File: src/rtl/prog_loader_pkg.sv
// prog_loader_pkg: shared loader types, state encoding and image size.
// CK_LO/CK_HI exist only when LOADER_CHECKSUM_EN is defined.
package prog_loader_pkg;
    typedef logic [3:0] addr_t;
    typedef logic [7:0] data_t;
    localparam int PROG_WORDS = 16;
    localparam addr_t LAST_ADDR = addr_t'(PROG_WORDS - 1);
    typedef enum logic [2:0] {
        IDLE, LO, HI, WRITE, DONE
`ifdef LOADER_CHECKSUM_EN
        , CK_LO, CK_HI
`endif
    } loader_state_t;
endpackage

File: src/rtl/loader_cksum.sv
// loader_cksum: mod-256 sum of the written program bytes.
// Built only when LOADER_CHECKSUM_EN is defined.
`ifdef LOADER_CHECKSUM_EN
module loader_cksum
    import prog_loader_pkg::*;
(
    input  logic  clock,
    input  logic  reset,
    input  logic  clear,
    input  logic  add_en,
    input  data_t add_data,
    output data_t sum
);
    data_t sum_q;
    always_ff @(posedge clock) begin
        if (reset || clear) sum_q <= '0;
        else if (add_en) sum_q <= sum_q + add_data;
    end
    assign sum = sum_q;
endmodule
`endif

File: src/rtl/prog_loader.sv
// prog_loader: assembles nibble pairs into 16 program bytes while holding the cpu.
// LOADER_CHECKSUM_EN adds a trailing checksum byte and the error flag.
module prog_loader
    import prog_loader_pkg::*;
(
    input  logic       clock,
    input  logic       reset,
    input  logic       start,
    input  logic       in_valid,
    input  logic [3:0] in_nibble,
    output logic       in_ready,
    output logic       wr_en,
    output addr_t      wr_addr,
    output data_t      wr_data,
    output logic       cpu_hold,
    output logic       done,
    output logic       error
);
    loader_state_t state_q, state_d;
    addr_t         addr_q, addr_d;
    data_t         data_q, data_d;
    logic [3:0]    lo_q, lo_d;
    logic          xfer, launch;

    assign xfer   = in_valid && in_ready;
    assign launch = start && (state_q == IDLE || state_q == DONE);

`ifdef LOADER_CHECKSUM_EN
    logic  error_q, error_d;
    data_t sum;
    loader_cksum u_cksum (
        .clock    (clock),
        .reset    (reset),
        .clear    (launch),
        .add_en   (state_q == WRITE),
        .add_data (data_q),
        .sum      (sum)
    );
`endif

    always_ff @(posedge clock) begin
        if (reset) begin
            state_q <= IDLE;
            addr_q  <= '0;
            data_q  <= '0;
            lo_q    <= '0;
`ifdef LOADER_CHECKSUM_EN
            error_q <= 1'b0;
`endif
        end else begin
            state_q <= state_d;
            addr_q  <= addr_d;
            data_q  <= data_d;
            lo_q    <= lo_d;
`ifdef LOADER_CHECKSUM_EN
            error_q <= error_d;
`endif
        end
    end

    always_comb begin
        state_d = state_q;
        addr_d  = addr_q;
        data_d  = data_q;
        lo_d    = lo_q;
`ifdef LOADER_CHECKSUM_EN
        error_d = error_q;
`endif
        case (state_q)
            IDLE, DONE: if (launch) begin
                state_d = LO;
                addr_d  = '0;
`ifdef LOADER_CHECKSUM_EN
                error_d = 1'b0;
`endif
            end
            LO: if (xfer) begin
                lo_d    = in_nibble;
                state_d = HI;
            end
            HI: if (xfer) begin
                data_d  = {in_nibble, lo_q};
                state_d = WRITE;
            end
            WRITE: begin
                // the address parks on the last word instead of wrapping
                addr_d  = (addr_q == LAST_ADDR) ? addr_q : addr_q + addr_t'(1);
`ifdef LOADER_CHECKSUM_EN
                state_d = (addr_q == LAST_ADDR) ? CK_LO : LO;
`else
                state_d = (addr_q == LAST_ADDR) ? DONE : LO;
`endif
            end
`ifdef LOADER_CHECKSUM_EN
            CK_LO: if (xfer) begin
                lo_d    = in_nibble;
                state_d = CK_HI;
            end
            CK_HI: if (xfer) begin
                error_d = (sum + {in_nibble, lo_q}) != 8'd0;
                state_d = DONE;
            end
`endif
            default: state_d = IDLE;
        endcase
    end

    always_comb begin
        in_ready = state_q == LO || state_q == HI
`ifdef LOADER_CHECKSUM_EN
                   || state_q == CK_LO || state_q == CK_HI
`endif
                   ;
        wr_en    = state_q == WRITE;
        wr_addr  = addr_q;
        wr_data  = data_q;
        cpu_hold = state_q != IDLE && state_q != DONE;
        done     = state_q == DONE;
`ifdef LOADER_CHECKSUM_EN
        error    = error_q;
`else
        error    = 1'b0;
`endif
    end
endmodule
File: config.mk
export PLATFORM = asap7
export DESIGN_NAME = prog_loader
export DESIGN_NICKNAME = d
export VERILOG_FILES = /design/src/rtl/prog_loader_pkg.sv /design/src/rtl/loader_cksum.sv /design/src/rtl/prog_loader.sv
export SDC_FILE = /design/constraint.sdc
export NUM_CORES = 1
export LEC_CHECK = 0
export BUFFER_PORTS_ARGS = -buffer_cell BUFx2_ASAP7_75t_R
export CORE_MARGIN = 1
export CORE_UTILIZATION = 46
export CORNER = TC
export DETAILED_ROUTE_END_ITERATION = 16
export PLACE_DENSITY = 0.71
export RECOVER_POWER = 100
export SYNTH_ARGS = -nofsm -noshare
export SYNTH_HDL_FRONTEND = slang
export SYNTH_SLANG_ARGS = --single-unit
File: constraint.sdc
# times in ps, capacitances in fF
create_clock -name clock -period 200 [get_ports clock]
set_input_delay 20 -clock clock [delete_from_list [all_inputs] [get_ports clock]]
set_output_delay 20 -clock clock [all_outputs]
set_load 2 [all_outputs]
== Word level (Yosys, flattened, before mapping) ==
Index checks and enable logic that the tools add are counted.
Storage, ports and cells
  register bits after elaboration: 19
  bits in latches: 0
  bits in writable memories: 0
  memory bits (read-only): 0
  input port bits: 8
  output and inout bits: 17
  word-level logic and storage cells: 36
  memories: 0
Cells by class
  add/subtract/negate cells: 1
  $mul: 0
  divide/modulo/power cells: 0
  $lt $le $gt $ge: 0
  equality and inequality tests: 10
  shifts and indexed selects: 0
  multiplexer cells: 8
  bitwise operators: 0
  reduce and logical (&&, ||, !) cells: 13
Operator list (number)
  $mux W3: 4
  $pmux W3 S4: 1
  $mux W4: 2
  $ne A2 B2 Y1 const B: 4
  $pmux W4 S2: 1
  $eq A3 B2 Y1 const B: 2
  $reduce_and A3 Y1: 2
  $add A4 B1 Y4 const B: 1
  $eq A4 B4 Y1 const B: 1
  $reduce_and A2 Y1: 2
  $eq A3 B1 Y1 const B: 1
  $eq A3 B3 Y1 const B: 1
  $logic_and A1 B1 Y1: 3
  $logic_not A3 Y1: 1
  $ne A3 B3 Y1 const B: 1
  $reduce_bool A3 Y1: 1
  $logic_or A1 B1 Y1: 2
  $reduce_bool A2 Y1: 1
  $reduce_or A2 Y1: 1

== Logic depth before layout (Yosys ltp) ==
Gate-level depths: netlist of the first run.
  depth after elaboration: 5
  gate-level depth with buffers: 5
  mapped depth without buffers: 5

== Worst setup path after synthesis of the first run ==
No wires, ideal clock.
  kind: flip-flop to flip-flop
  from: register state_q[1]
  to: register lo_q[0]
  setup time: 20.1 ps
  data arrival time: 193.8 ps
  required time: 179.9 ps
  path slack: -13.9 ps
  cell stages (with the launch flop): 6
  path buffers: 1
  cell sequence: DFFHQNx1 > INVx2 > OR4x2 > BUFx3 > NAND2x1 > OA211x2
Between the ends
  longest elaborated chain between the ends: 4
  elaborated cells between the ends (all ways): 5
  classes of those cells: eq/ne: 2; reduce/logical: 3
Ends and longest elaborated chain
  from (decl): line prog_loader.sv:19  | loader_state_t state_q, state_d;
  from (signal assigned): line prog_loader.sv:51  | state_q <= state_d;
  $eq A3 B1 Y1 or $eq A3 B2 Y1 (tied branches): line prog_loader.sv:69, prog_loader.sv:109
  $logic_or A1 B1 Y1: line prog_loader.sv:109  | in_ready = state_q == LO || state_q == HI
  $logic_and A1 B1 Y1: line prog_loader.sv:25  | assign xfer = in_valid && in_ready;
  $reduce_and A2 Y1 (no line) *
  to (signal assigned): line prog_loader.sv:54  | lo_q <= lo_d;
  to (decl): line prog_loader.sv:22  | logic [3:0] lo_q, lo_d;
Every way passes the cells marked *; elsewhere a longest branch is shown, timed or not.
A chain may end at the register's enable or synchronous reset.

== Final worst setup path of the first run ==
  from: register state_q[1]
  to: output port in_ready
Between the ends
  longest elaborated chain between the ends: 2
  elaborated cells between the ends (all ways): 3
  classes of those cells: eq/ne: 2; reduce/logical: 1
Ends and longest elaborated chain
  $eq A3 B1 Y1 or $eq A3 B2 Y1 (tied branches): line prog_loader.sv:109
  $logic_or A1 B1 Y1 *: line prog_loader.sv:109
  to (decl): line prog_loader.sv:11  | output logic in_ready,
Marks and branches as above.

==> metrics, run 1 <==
Cells after Synth 100; final hold violation count 0; Post-DP Area 15.6 um2; net count after synthesis 108; routed len/inst 1.29 um; DR DRC count 0; vias post-DR 936; Core Rows 19; Port Buf Inserts 23; worst slew pin tran 80.2 ps; DRT Wirelength 223 um; unrepaired setup endpoints after global routing true; Core Util, Final 0.621; clock sinks 19; core area 26.9 um2; Ant. Diodes 0; Crit. End Element primary output; Leakage 16.8 nW; Setup Skew 3.42 ps; fillers 157; critical path class flop to primary output; io pins 25; # H-tree levels 1; clock period minus final worst setup slack 225 ps; Syn Area/Cell 0.128 um2; Vias/cell 5.41; number of global-route vias before repair 954; pwr dens 13400 nW/um2; design area 16.7 um2; Worst-Skew Late Latency 45 ps; clock root buffer BUFx2; M4 wire length 15 um; Max Clk Rate 4440 MHz; dpl hpwl 164 um; worst path required time 180 ps; Routed Antenna Nets 0; pin count of the biggest net entering global routing 15; VDD IR max 6.00 mV; #FFs+latches synth 19; top layer in use M5; first-pass GRT wire length 376 um; worst setup margin -25.4 ps; TritonRoute pass-1 iters 3; Arrival @ worst endpoint 205 ps; TritonCTS Buffers 3; Worst Hold Class primary input to flop; setup violators final 18; Tcrit/Tclk final 1.13; total track usage 0.0556; Final Max Slew Viols 0; Cell Area, Synth 12.8 um2; Die X-Extent 7.27 um; share of layout cells above drive strength 1 0.548; crit-path max FO 3; reg2reg setup slack -20 ps; Rel. slew slack 0.749; total gr overflow 0; Clock transition at path regs 33 ps; Max Root-Sink Buffers 2; DR iter-0 viols 20; max-cap violations 0; failing checks negative setup slack; die height 7.27 um; Ys Warns 1; M2 Wirelength 92 um; startpoint types flop; sequential area share after synthesis 0.434; Initial Util 0.475; die area 52.8 um2; post-layout net count 144; Netlist cell types 27; M3 wire len 96 um; GP Congestion 0.477; TritonCTS clock tree done; Layout area overhead 30.6%; outcome finished with violations
[Yosys cell counts]
library cell,number,area share
NAND2x1,9,0.062
OR4x2,2,0.018
OR3x1,2,0.014
AND2x2,1,0.0068
XOR2x2,1,0.013
INVx4,1,0.0068
OR4x1,2,0.016
OR2x2,7,0.048
OA21x2,2,0.016
TIELOx1,1,0.0034
AND3x2,1,0.0080
NOR2x1,3,0.021
AOI211x1,1,0.014
AOI21x1,1,0.0091
INVx2,2,0.0091
OAI21x1,2,0.018
AO21x1,2,0.014
OR3x2,1,0.0080
INVx1,15,0.051
INVx3,1,0.0057
AND3x1,4,0.027
DFFHQNx1,19,0.43
AND4x2,1,0.0091
OA211x2,14,0.13
BUFx2,2,0.011
BUFx3,1,0.0068
BUFx6f,2,0.023
[sequential cells by signal, indices dropped and copies added (netlist names)]
name / flops
wr_addr: 4
wr_data: 8
state_q: 3
lo_q: 4
[final timing paths]
kind / start / end / cells after the start
worst min-delay path: in_nibble[3] / lo_q[3]$_SDFFE_PP0P_ / 2
worst max-delay path: state_q[1]$_SDFFE_PP0P_ / in_ready / 4
worst max register to register: state_q[0]$_SDFFE_PP0P_ / wr_data[2]$_SDFFE_PP0P_ / 5
worst min register to register: wr_addr[3]$_SDFFE_PP0P_ / wr_addr[3]$_SDFFE_PP0P_ / 1
[timing repair]
action / 4_1_cts / 5_1_grt
hold endpoints to repair: 3 / 1
hold buffers: 2 / 1
setup endpoints to repair: 18 / 17
pin swaps: 3 / 1
setup buffers: 2 / 1
resized for setup: 7 / 2
[layer usage]
| layer | vias to the layer above | track usage |
|---|---|---|
| M1 | 398 | - |
| M2 | 487 | 0.122 |
| M3 | 33 | 0.0993 |
| M4 | 18 | 0.0244 |
| M5 | 0 | 0.0307 |
| M6 | 0 | 0 |
| M7 | - | 0 |
[logic make-up after synthesis]
group / share of synthesized area
simple gates: 0.237
buf+inv: 0.114
compound gates: 0.199
flops: 0.434
xor+xnor: 0.0126
other cells: 0.00342
[cells in the final DEF (no fill, tap or decap)]
cell	Yosys	layout
INVx4	1	1
BUFx3	1	8
INVx2	2	1
OR4x2	2	2
OR2x2	7	7
TIELOx1	1	1
BUFx6f	2	3
XOR2x2	1	1
OR3x2	1	1
AO21x1	2	2
OR4x1	2	2
AND4x2	1	1
OA211x2	14	14
AOI211x1	1	1
INVx3	1	2
NOR2x1	3	3
AOI21x1	1	1
DFFHQNx1	19	19
OA21x2	2	2
NAND2x1	9	9
AND3x2	1	1
INVx1	15	15
AND2x4	0	1
AND3x1	4	4
OR3x1	2	2
BUFx2	2	29
OAI21x1	2	2
[cell type report]
class | count | area (um2) | area share
Clock buffer | 4 | 0.292 | 0.0175
Inverter | 19 | 0.948 | 0.0568
Multi-Input combinational cell | 56 | 5.79 | 0.347
Sequential cell | 19 | 5.54 | 0.332
Tap cell | 38 | 1.11 | 0.0664
Tie cell | 1 | 0.0437 | 0.00262
Timing Repair Buffer | 36 | 2.96 | 0.177
[power breakdown]
part           total [mW]  switching [mW]  internal (mW)
clock              0.0550          0.0345         0.0205
combinational      0.0461          0.0207         0.0254
sequential          0.122         0.00294          0.119
total               0.223          0.0581          0.165
[per-stage QoR]
stage	hold WS, ps	setup TNS [ps]	setup WS [ps]	cells	total power [mW]
final	3.26	-278	-25.4	173	0.223
after global routing	1.38	-424	-33.0	173	0.229
after CTS	0.164	-222	-26.4	171	0.221
after detailed placement	42.4	-134	-12.8	163	0.166
after global placement	41.3	-100	-9.35	163	0.166
after floorplan	14.7	-56.9	-10.1	100	0.156
[worst max-delay path, stage by stage (launching register included)]
cell and delay (ps):
DFFHQNx1 65, BUFx3 28, XOR2x2 33, AND2x4 18, BUFx6f 15
No activity file was read; power rests on OpenSTA's default activity.
==> inputs of run 2 (changes only) <==
Settings changed: CELL_PAD_IN_SITES_DETAIL_PLACEMENT from default to 0, CELL_PAD_IN_SITES_GLOBAL_PLACEMENT from default to 1, CORE_UTILIZATION 46 to 36, PLACE_DENSITY 0.71 to 0.72.
==> run 2 against run 1 <==
Effect of this change: the run still ends with negative setup slack unresolved; first-iteration DRC count up 10%; design area up 5.2%; die area up 20%; clock-buffer cell count unchanged; non-clock buffer count up 7; register-to-register slack about the same; routed wire length up 6.3%; sequential power about the same; worst hold slack worse by 0.28 ps; critical path type unchanged; highest routed layer unchanged.
==> metrics, run 2 (synthesis results as in run 1) <==
total gr overflow 0 (unchanged); die height 7.96 um (+9.5%); Crit path max-delay family flip-flops; GP Congestion 0.482 (+0.98%); pin count of the biggest net entering global routing 15 (unchanged); die area 63.3 um2 (+20%); routing usage on M3 0.0872 (-0.0121); Crit. End Element primary output; critical path class flop to primary output; failing checks negative setup slack; M2 Resource Use GR 0.0992 (-0.0226); max reg flops 8 (unchanged); Rel. slew slack 0.738 (-0.0119); Buf+Inv Stages, Crit Path 3 (+1); share of layout cells above drive strength 1 0.577 (+0.0293); Arrival @ worst endpoint 210 ps (+4 ps); Post-DP Area 15.8 um2 (+1.3%); TritonCTS Buffers 3 (unchanged); worst slew pin tran 84.0 ps (+3.82 ps); Vias/cell 5.39 (-0.35%); startpoint types flop; worst setup margin -29.8 ps (-4.33 ps); Setup Skew 3.15 ps (-0.274 ps); Die X-Extent 7.96 um (+9.5%); GR Util M4 0.0260 (+0.00159); most frequent cells in the layout BUFx2 (28), DFFHQNx1 (19), INVx1 (15), BUFx3 (15), OA211x2 (14); DR iter-0 viols 22 (+10%); routed len/inst 1.29 um (about the same); Initial Util 0.383 (-0.0926); Levels on crit path 4 (unchanged); VDD IR max 6.71 mV (+12%); worst path required time 180 ps (about the same); first-pass GRT wire length 372 um (-1.1%); Port Buf Inserts 23 (unchanged); vias post-DR 992 (+6.0%); Worst Hold Class primary input to flop; # H-tree levels 1 (unchanged); hold depth 2 (unchanged); final hold violation count 0 (unchanged); Core Rows 21 (+2); TritonRoute pass-1 iters 3 (unchanged); dpl hpwl 171 um (+4.0%); Max Clk Rate 4350 MHz (-1.9%); DR DRC count 0 (unchanged); core area 33.4 um2 (+24%); non-filler cells, final 184 (+6.4%); post-layout net count 151 (+4.9%); Worst path slowest cell DFFHQNx1; Final Max Slew Viols 0 (unchanged); worst-path cell chain BUFx3, OR3x2, INVx4, BUFx6f; outcome finished with violations; Routed Antenna Nets 0 (unchanged); pwr dens 12900 nW/um2 (-3.1%); Clock transition at path regs 33 ps (about the same); crit-path max FO 3 (unchanged); max-cap violations 0 (unchanged); Worst-Skew Late Latency 46 ps (about the same); clock period minus final worst setup slack 230 ps (+4.33 ps); Tcrit/Tclk final 1.15 (+0.0216); max incr delay on CP 65 ps (about the same); DP Cell Count 168 (+3.1%); setup violators final 22 (+4); Ant. Diodes 0 (unchanged); unrepaired setup endpoints after global routing true; Setup WS pre-CTS -13.0 ps (-0.181 ps); Max Root-Sink Buffers 2 (unchanged); clock root buffer BUFx2; Leakage 18.3 nW (+8.9%); TritonCTS clock tree done; Layout area overhead 37.3%; design area 17.5 um2 (+5.2%); io pins 25 (unchanged); total track usage 0.0485 (-0.00715); fillers 198 (+26%); FF+latch area 5.54 um2 (unchanged); number of global-route vias before repair 925 (-3.0%); area of the multi-input gates 5.85 um2 (+1.0%); DRT Wirelength 237 um (+6.3%); clock sinks 19 (unchanged); GRT busiest layer M2; commonest non-fill, non-tap cell in the layout BUFx2; worst reg2reg path depth 5 (unchanged)
==> run 2: cell count changes in the layout (fill, tap and decap cells not counted), sizes merged <==
cell,previous run,this run
BUF,40,47
==> run 2: worst register-to-register path, stage by stage (launching register included) <==
cell,delay (ps)
DFFHQNx1,65
BUFx3,27
OR3x2,42
BUFx3,26
OR2x2,28
OA211x2,33
==> run 2: per-layer routing <==
layer	vias up	routed length [um]
M1	412	-
M2	517	98
M3	43	102
M4	20	18
M5	0	17
M6	0	0
M7	-	0
==> run 2: final timing paths <==
check	start	to	slack (ps)
hold / removal	in_nibble[2]	lo_q[2]$_SDFFE_PP0P_	3
hold reg to reg	wr_addr[3]$_SDFFE_PP0P_	wr_addr[3]$_SDFFE_PP0P_	67
setup reg to reg	state_q[1]$_SDFFE_PP0P_	wr_addr[2]$_SDFFE_PP0P_	-20
setup / recovery	state_q[1]$_SDFFE_PP0P_	wr_en	-30
==> run 2: report_power, final <==
part           total [mW]  switching (mW)  internal, mW
logic              0.0501          0.0218        0.0283
registers           0.122         0.00288         0.119
clock network      0.0551          0.0347        0.0205
total               0.227          0.0594         0.168
==> run 2: through the flow <==
stage,utilization,hold WS [ps],setup TNS (ps),total power [mW]
final,0.526,2.98,-328,0.227
after global routing,0.526,0.241,-450,0.234
after CTS,0.505,1.01,-282,0.223
after detailed placement,0.475,42.9,-136,0.166
after global placement,0.475,41.8,-117,0.166
after floorplan,-,14.7,-56.9,0.156
==> run 2: final cells by class <==
type                    instances  share of cell area
clock buffers                   4              0.0166
inverters                      19              0.0540
multi-input cells              56               0.333
flip-flops and latches         19               0.316
well taps                      42              0.0698
tie cells                       1             0.00249
repair buffers                 43               0.208
==> run 2: timing repair <==
| action | 4_1_cts | 5_1_grt |
|---|---|---|
| gates cloned | 0 | 0 |
| gates resized for setup | 8 | 3 |
| endpoints found under the hold margin | 3 | 2 |
| endpoints found under the setup margin | 18 | 21 |
| setup buffers | 3 | 5 |
| hold buffers | 2 | 2 |
| pin swaps | 6 | 5 |
==> inputs of run 3 (changes only) <==
Settings changed: CAP_MARGIN from default to 10, CORE_UTILIZATION 36 to 40, CTS_BUF_LIST from default to BUFx4_ASAP7_75t_R BUFx8_ASAP7_75t_R BUFx16f_ASAP7_75t_R, PLACE_DENSITY 0.72 to 0.76.
Clock period 200 ps to 240 ps, I/O delays scaled along.
==> run 3 against run 2 <==
Effect of this change: the flow now finishes without violations; clock-buffer cell count stayed put; first-iteration DRC count shrank 9.1%; design area decreased by 6.7%; utilization rose by 1.4 points; combinational power decreased by 37%.
==> metrics, run 3 (synthesis results as in run 1) <==
worst path required time 216 ps (+36 ps); Core Rows 20 (-4.8%); Rel. slew slack 0.762 (+0.0244); clock root buffer BUFx4; worst slew pin tran 76.2 ps (-7.82 ps); Post-DP Area 15.2 um2 (-4.2%); Clock transition at path regs 22 ps (-10 ps); area of the multi-input gates 5.73 um2 (-2.0%); Setup WS pre-CTS 19.1 ps (+32.1 ps); pin count of the biggest net entering global routing 15 (unchanged); core area 30.3 um2 (-9.1%); VDD IR max 8.09 mV (+21%); DRT Wirelength 221 um (-6.8%); Worst Hold Class primary input to flop; Tcrit/Tclk final 0.950; Setup Skew 1.02 ps (-2.13 ps); worst-path cell chain INVx2, OR3x2, INVx4, BUFx2; TritonCTS Buffers 3 (unchanged); Final Max Slew Viols 0 (unchanged); worst setup margin 12.1 ps (+41.8 ps); number of global-route vias before repair 900 (-2.7%); critical path class flop to primary output; share of layout cells above drive strength 1 0.531 (-0.0467); # H-tree levels 1 (unchanged); Vias/cell 5.31 (-1.6%); Max Clk Rate 4390 MHz; first-pass GRT wire length 387 um (+4.0%); FF+latch area 5.57 um2 (+0.53%); setup violators final 0 (-100%); crit-path max FO 4 (+1); design area 16.4 um2 (-6.7%); Ant. Diodes 0 (unchanged); routed len/inst 1.30 um (+0.93%); max incr delay on CP 60 ps (-5 ps); outcome complete, no violations; vias post-DR 902 (-9.1%); TritonRoute pass-1 iters 2 (-1); pwr dens 13300 nW/um2 (+2.5%); hold slack 0.0953 ps (-2.88 ps); total track usage 0.0513 (+0.00277); GP Congestion 0.495 (+2.8%); M4 wire length 14 um (-22%); max reg flops 8 (unchanged); Routed Antenna Nets 0 (unchanged); most frequent cells in the layout BUFx2 (29), INVx1 (17), DFFHQNx1 (17); Die X-Extent 7.65 um (-3.8%); Layout area overhead 28.2%; TritonCTS clock tree done; clock period minus final worst setup slack 228 ps; Worst-Skew Late Latency 51 ps (+6 ps); Crit. End Element primary output; final hold violation count 0 (unchanged); Worst path slowest cell DFFHQNx1; non-filler cells, final 170 (-7.6%); Max Root-Sink Buffers 2 (unchanged); Arrival @ worst endpoint 204 ps (-6 ps); io pins 25 (unchanged); fillers 164 (-17%); clock sinks 19 (unchanged); DP Cell Count 159 (-5.4%); unrepaired setup endpoints after global routing false; max-cap violations 0 (unchanged); M3 wire len 97 um (-4.9%); startpoint types flop; M2 Wirelength 95 um (-3.1%); die area 58.5 um2 (-7.5%); DR iter-0 viols 20 (-9.1%); setup TNS 0 ps (+328 ps); commonest non-fill, non-tap cell in the layout BUFx2; Initial Util 0.421 (+0.0385); post-layout net count 139 (-7.9%); total gr overflow 0 (unchanged); die height 7.65 um (-3.8%); DR DRC count 0 (unchanged); Port Buf Inserts 23 (unchanged); Leakage 16.0 nW (-13%); dpl hpwl 166 um (-2.6%)
-- run 3: cell count changes in the layout (fill, tap and decap cells not counted), moves of 2 or more --
cell,before,now
BUFx6f,4,1
INVx3,2,0
BUFx3,15,1
BUFx4,0,3
DFFHQNx1,19,17
INVx1,15,17
DFFHQNx2,0,2
-- run 3: timing repair --
item / in CTS / in global routing
setup endpoints to repair: 2 / 1
setup buffers: 2 / 2
hold buffers: 3 / 0
pin swaps: 0 / 1
gates resized for setup: 2 / 0
endpoints found under the hold margin: 3 / 0
-- run 3: path summary, 6_finish.rpt --
| path | from | endpoint | slack [ps] | cells past startpoint |
|---|---|---|---|---|
| setup / recovery | state_q[2]$_SDFFE_PP0P_ | wr_en | 12 | 4 |
| hold / removal | reset | state_q[0]$_SDFFE_PP0P_ | 0.1 | 3 |
| setup reg to reg | state_q[0]$_SDFFE_PP0P_ | state_q[0]$_SDFFE_PP0P_ | 13 | 5 |
| hold reg to reg | wr_addr[3]$_SDFFE_PP0P_ | wr_addr[3]$_SDFFE_PP0P_ | 68 | 1 |
-- run 3: through the flow --
step | power [mW] | utilization
2_1_floorplan | 0.130 | -
3_3_place_gp | 0.135 | 0.500
3_5_place_dp | 0.136 | 0.500
4_1_cts | 0.219 | 0.537
5_1_grt | 0.223 | 0.540
6_report | 0.217 | 0.540
-- run 3: worst max-delay path, delay by kind of cell, from the launching register on --
family | cells | cell delay, ps
buf+inv | 3 | 46
flops | 1 | 60
simple gates | 1 | 45
-- run 3: layout make-up --
cell class              count  share of cell area
tie cells                   1             0.00267
multi-input cells          56               0.350
inverters                  19              0.0543
well taps                  40              0.0712
flip-flops and latches     19               0.340
repair buffers             31               0.143
clock buffers               4              0.0383
-- run 3: metal layers --
metal | global-route usage | up-vias | share of wire
M3 | 0.0911 | 30 | 0.44
M5 | 0.0267 | 0 | 0.059
M2 | 0.115 | 464 | 0.43
M6 | 0 | 0 | 0
M7 | 0 | - | 0
M4 | 0.0205 | 20 | 0.063
M1 | - | 388 | -
-- run 3: where the power goes --
| group | leakage [nW] | internal [mW] | switching (mW) |
|---|---|---|---|
| Clock | 0.870 | 0.0508 | 0.0324 |
| Combinational | 10.9 | 0.0163 | 0.0153 |
| Sequential | 4.30 | 0.0996 | 0.00290 |
| Total | 16.0 | 0.167 | 0.0506 |
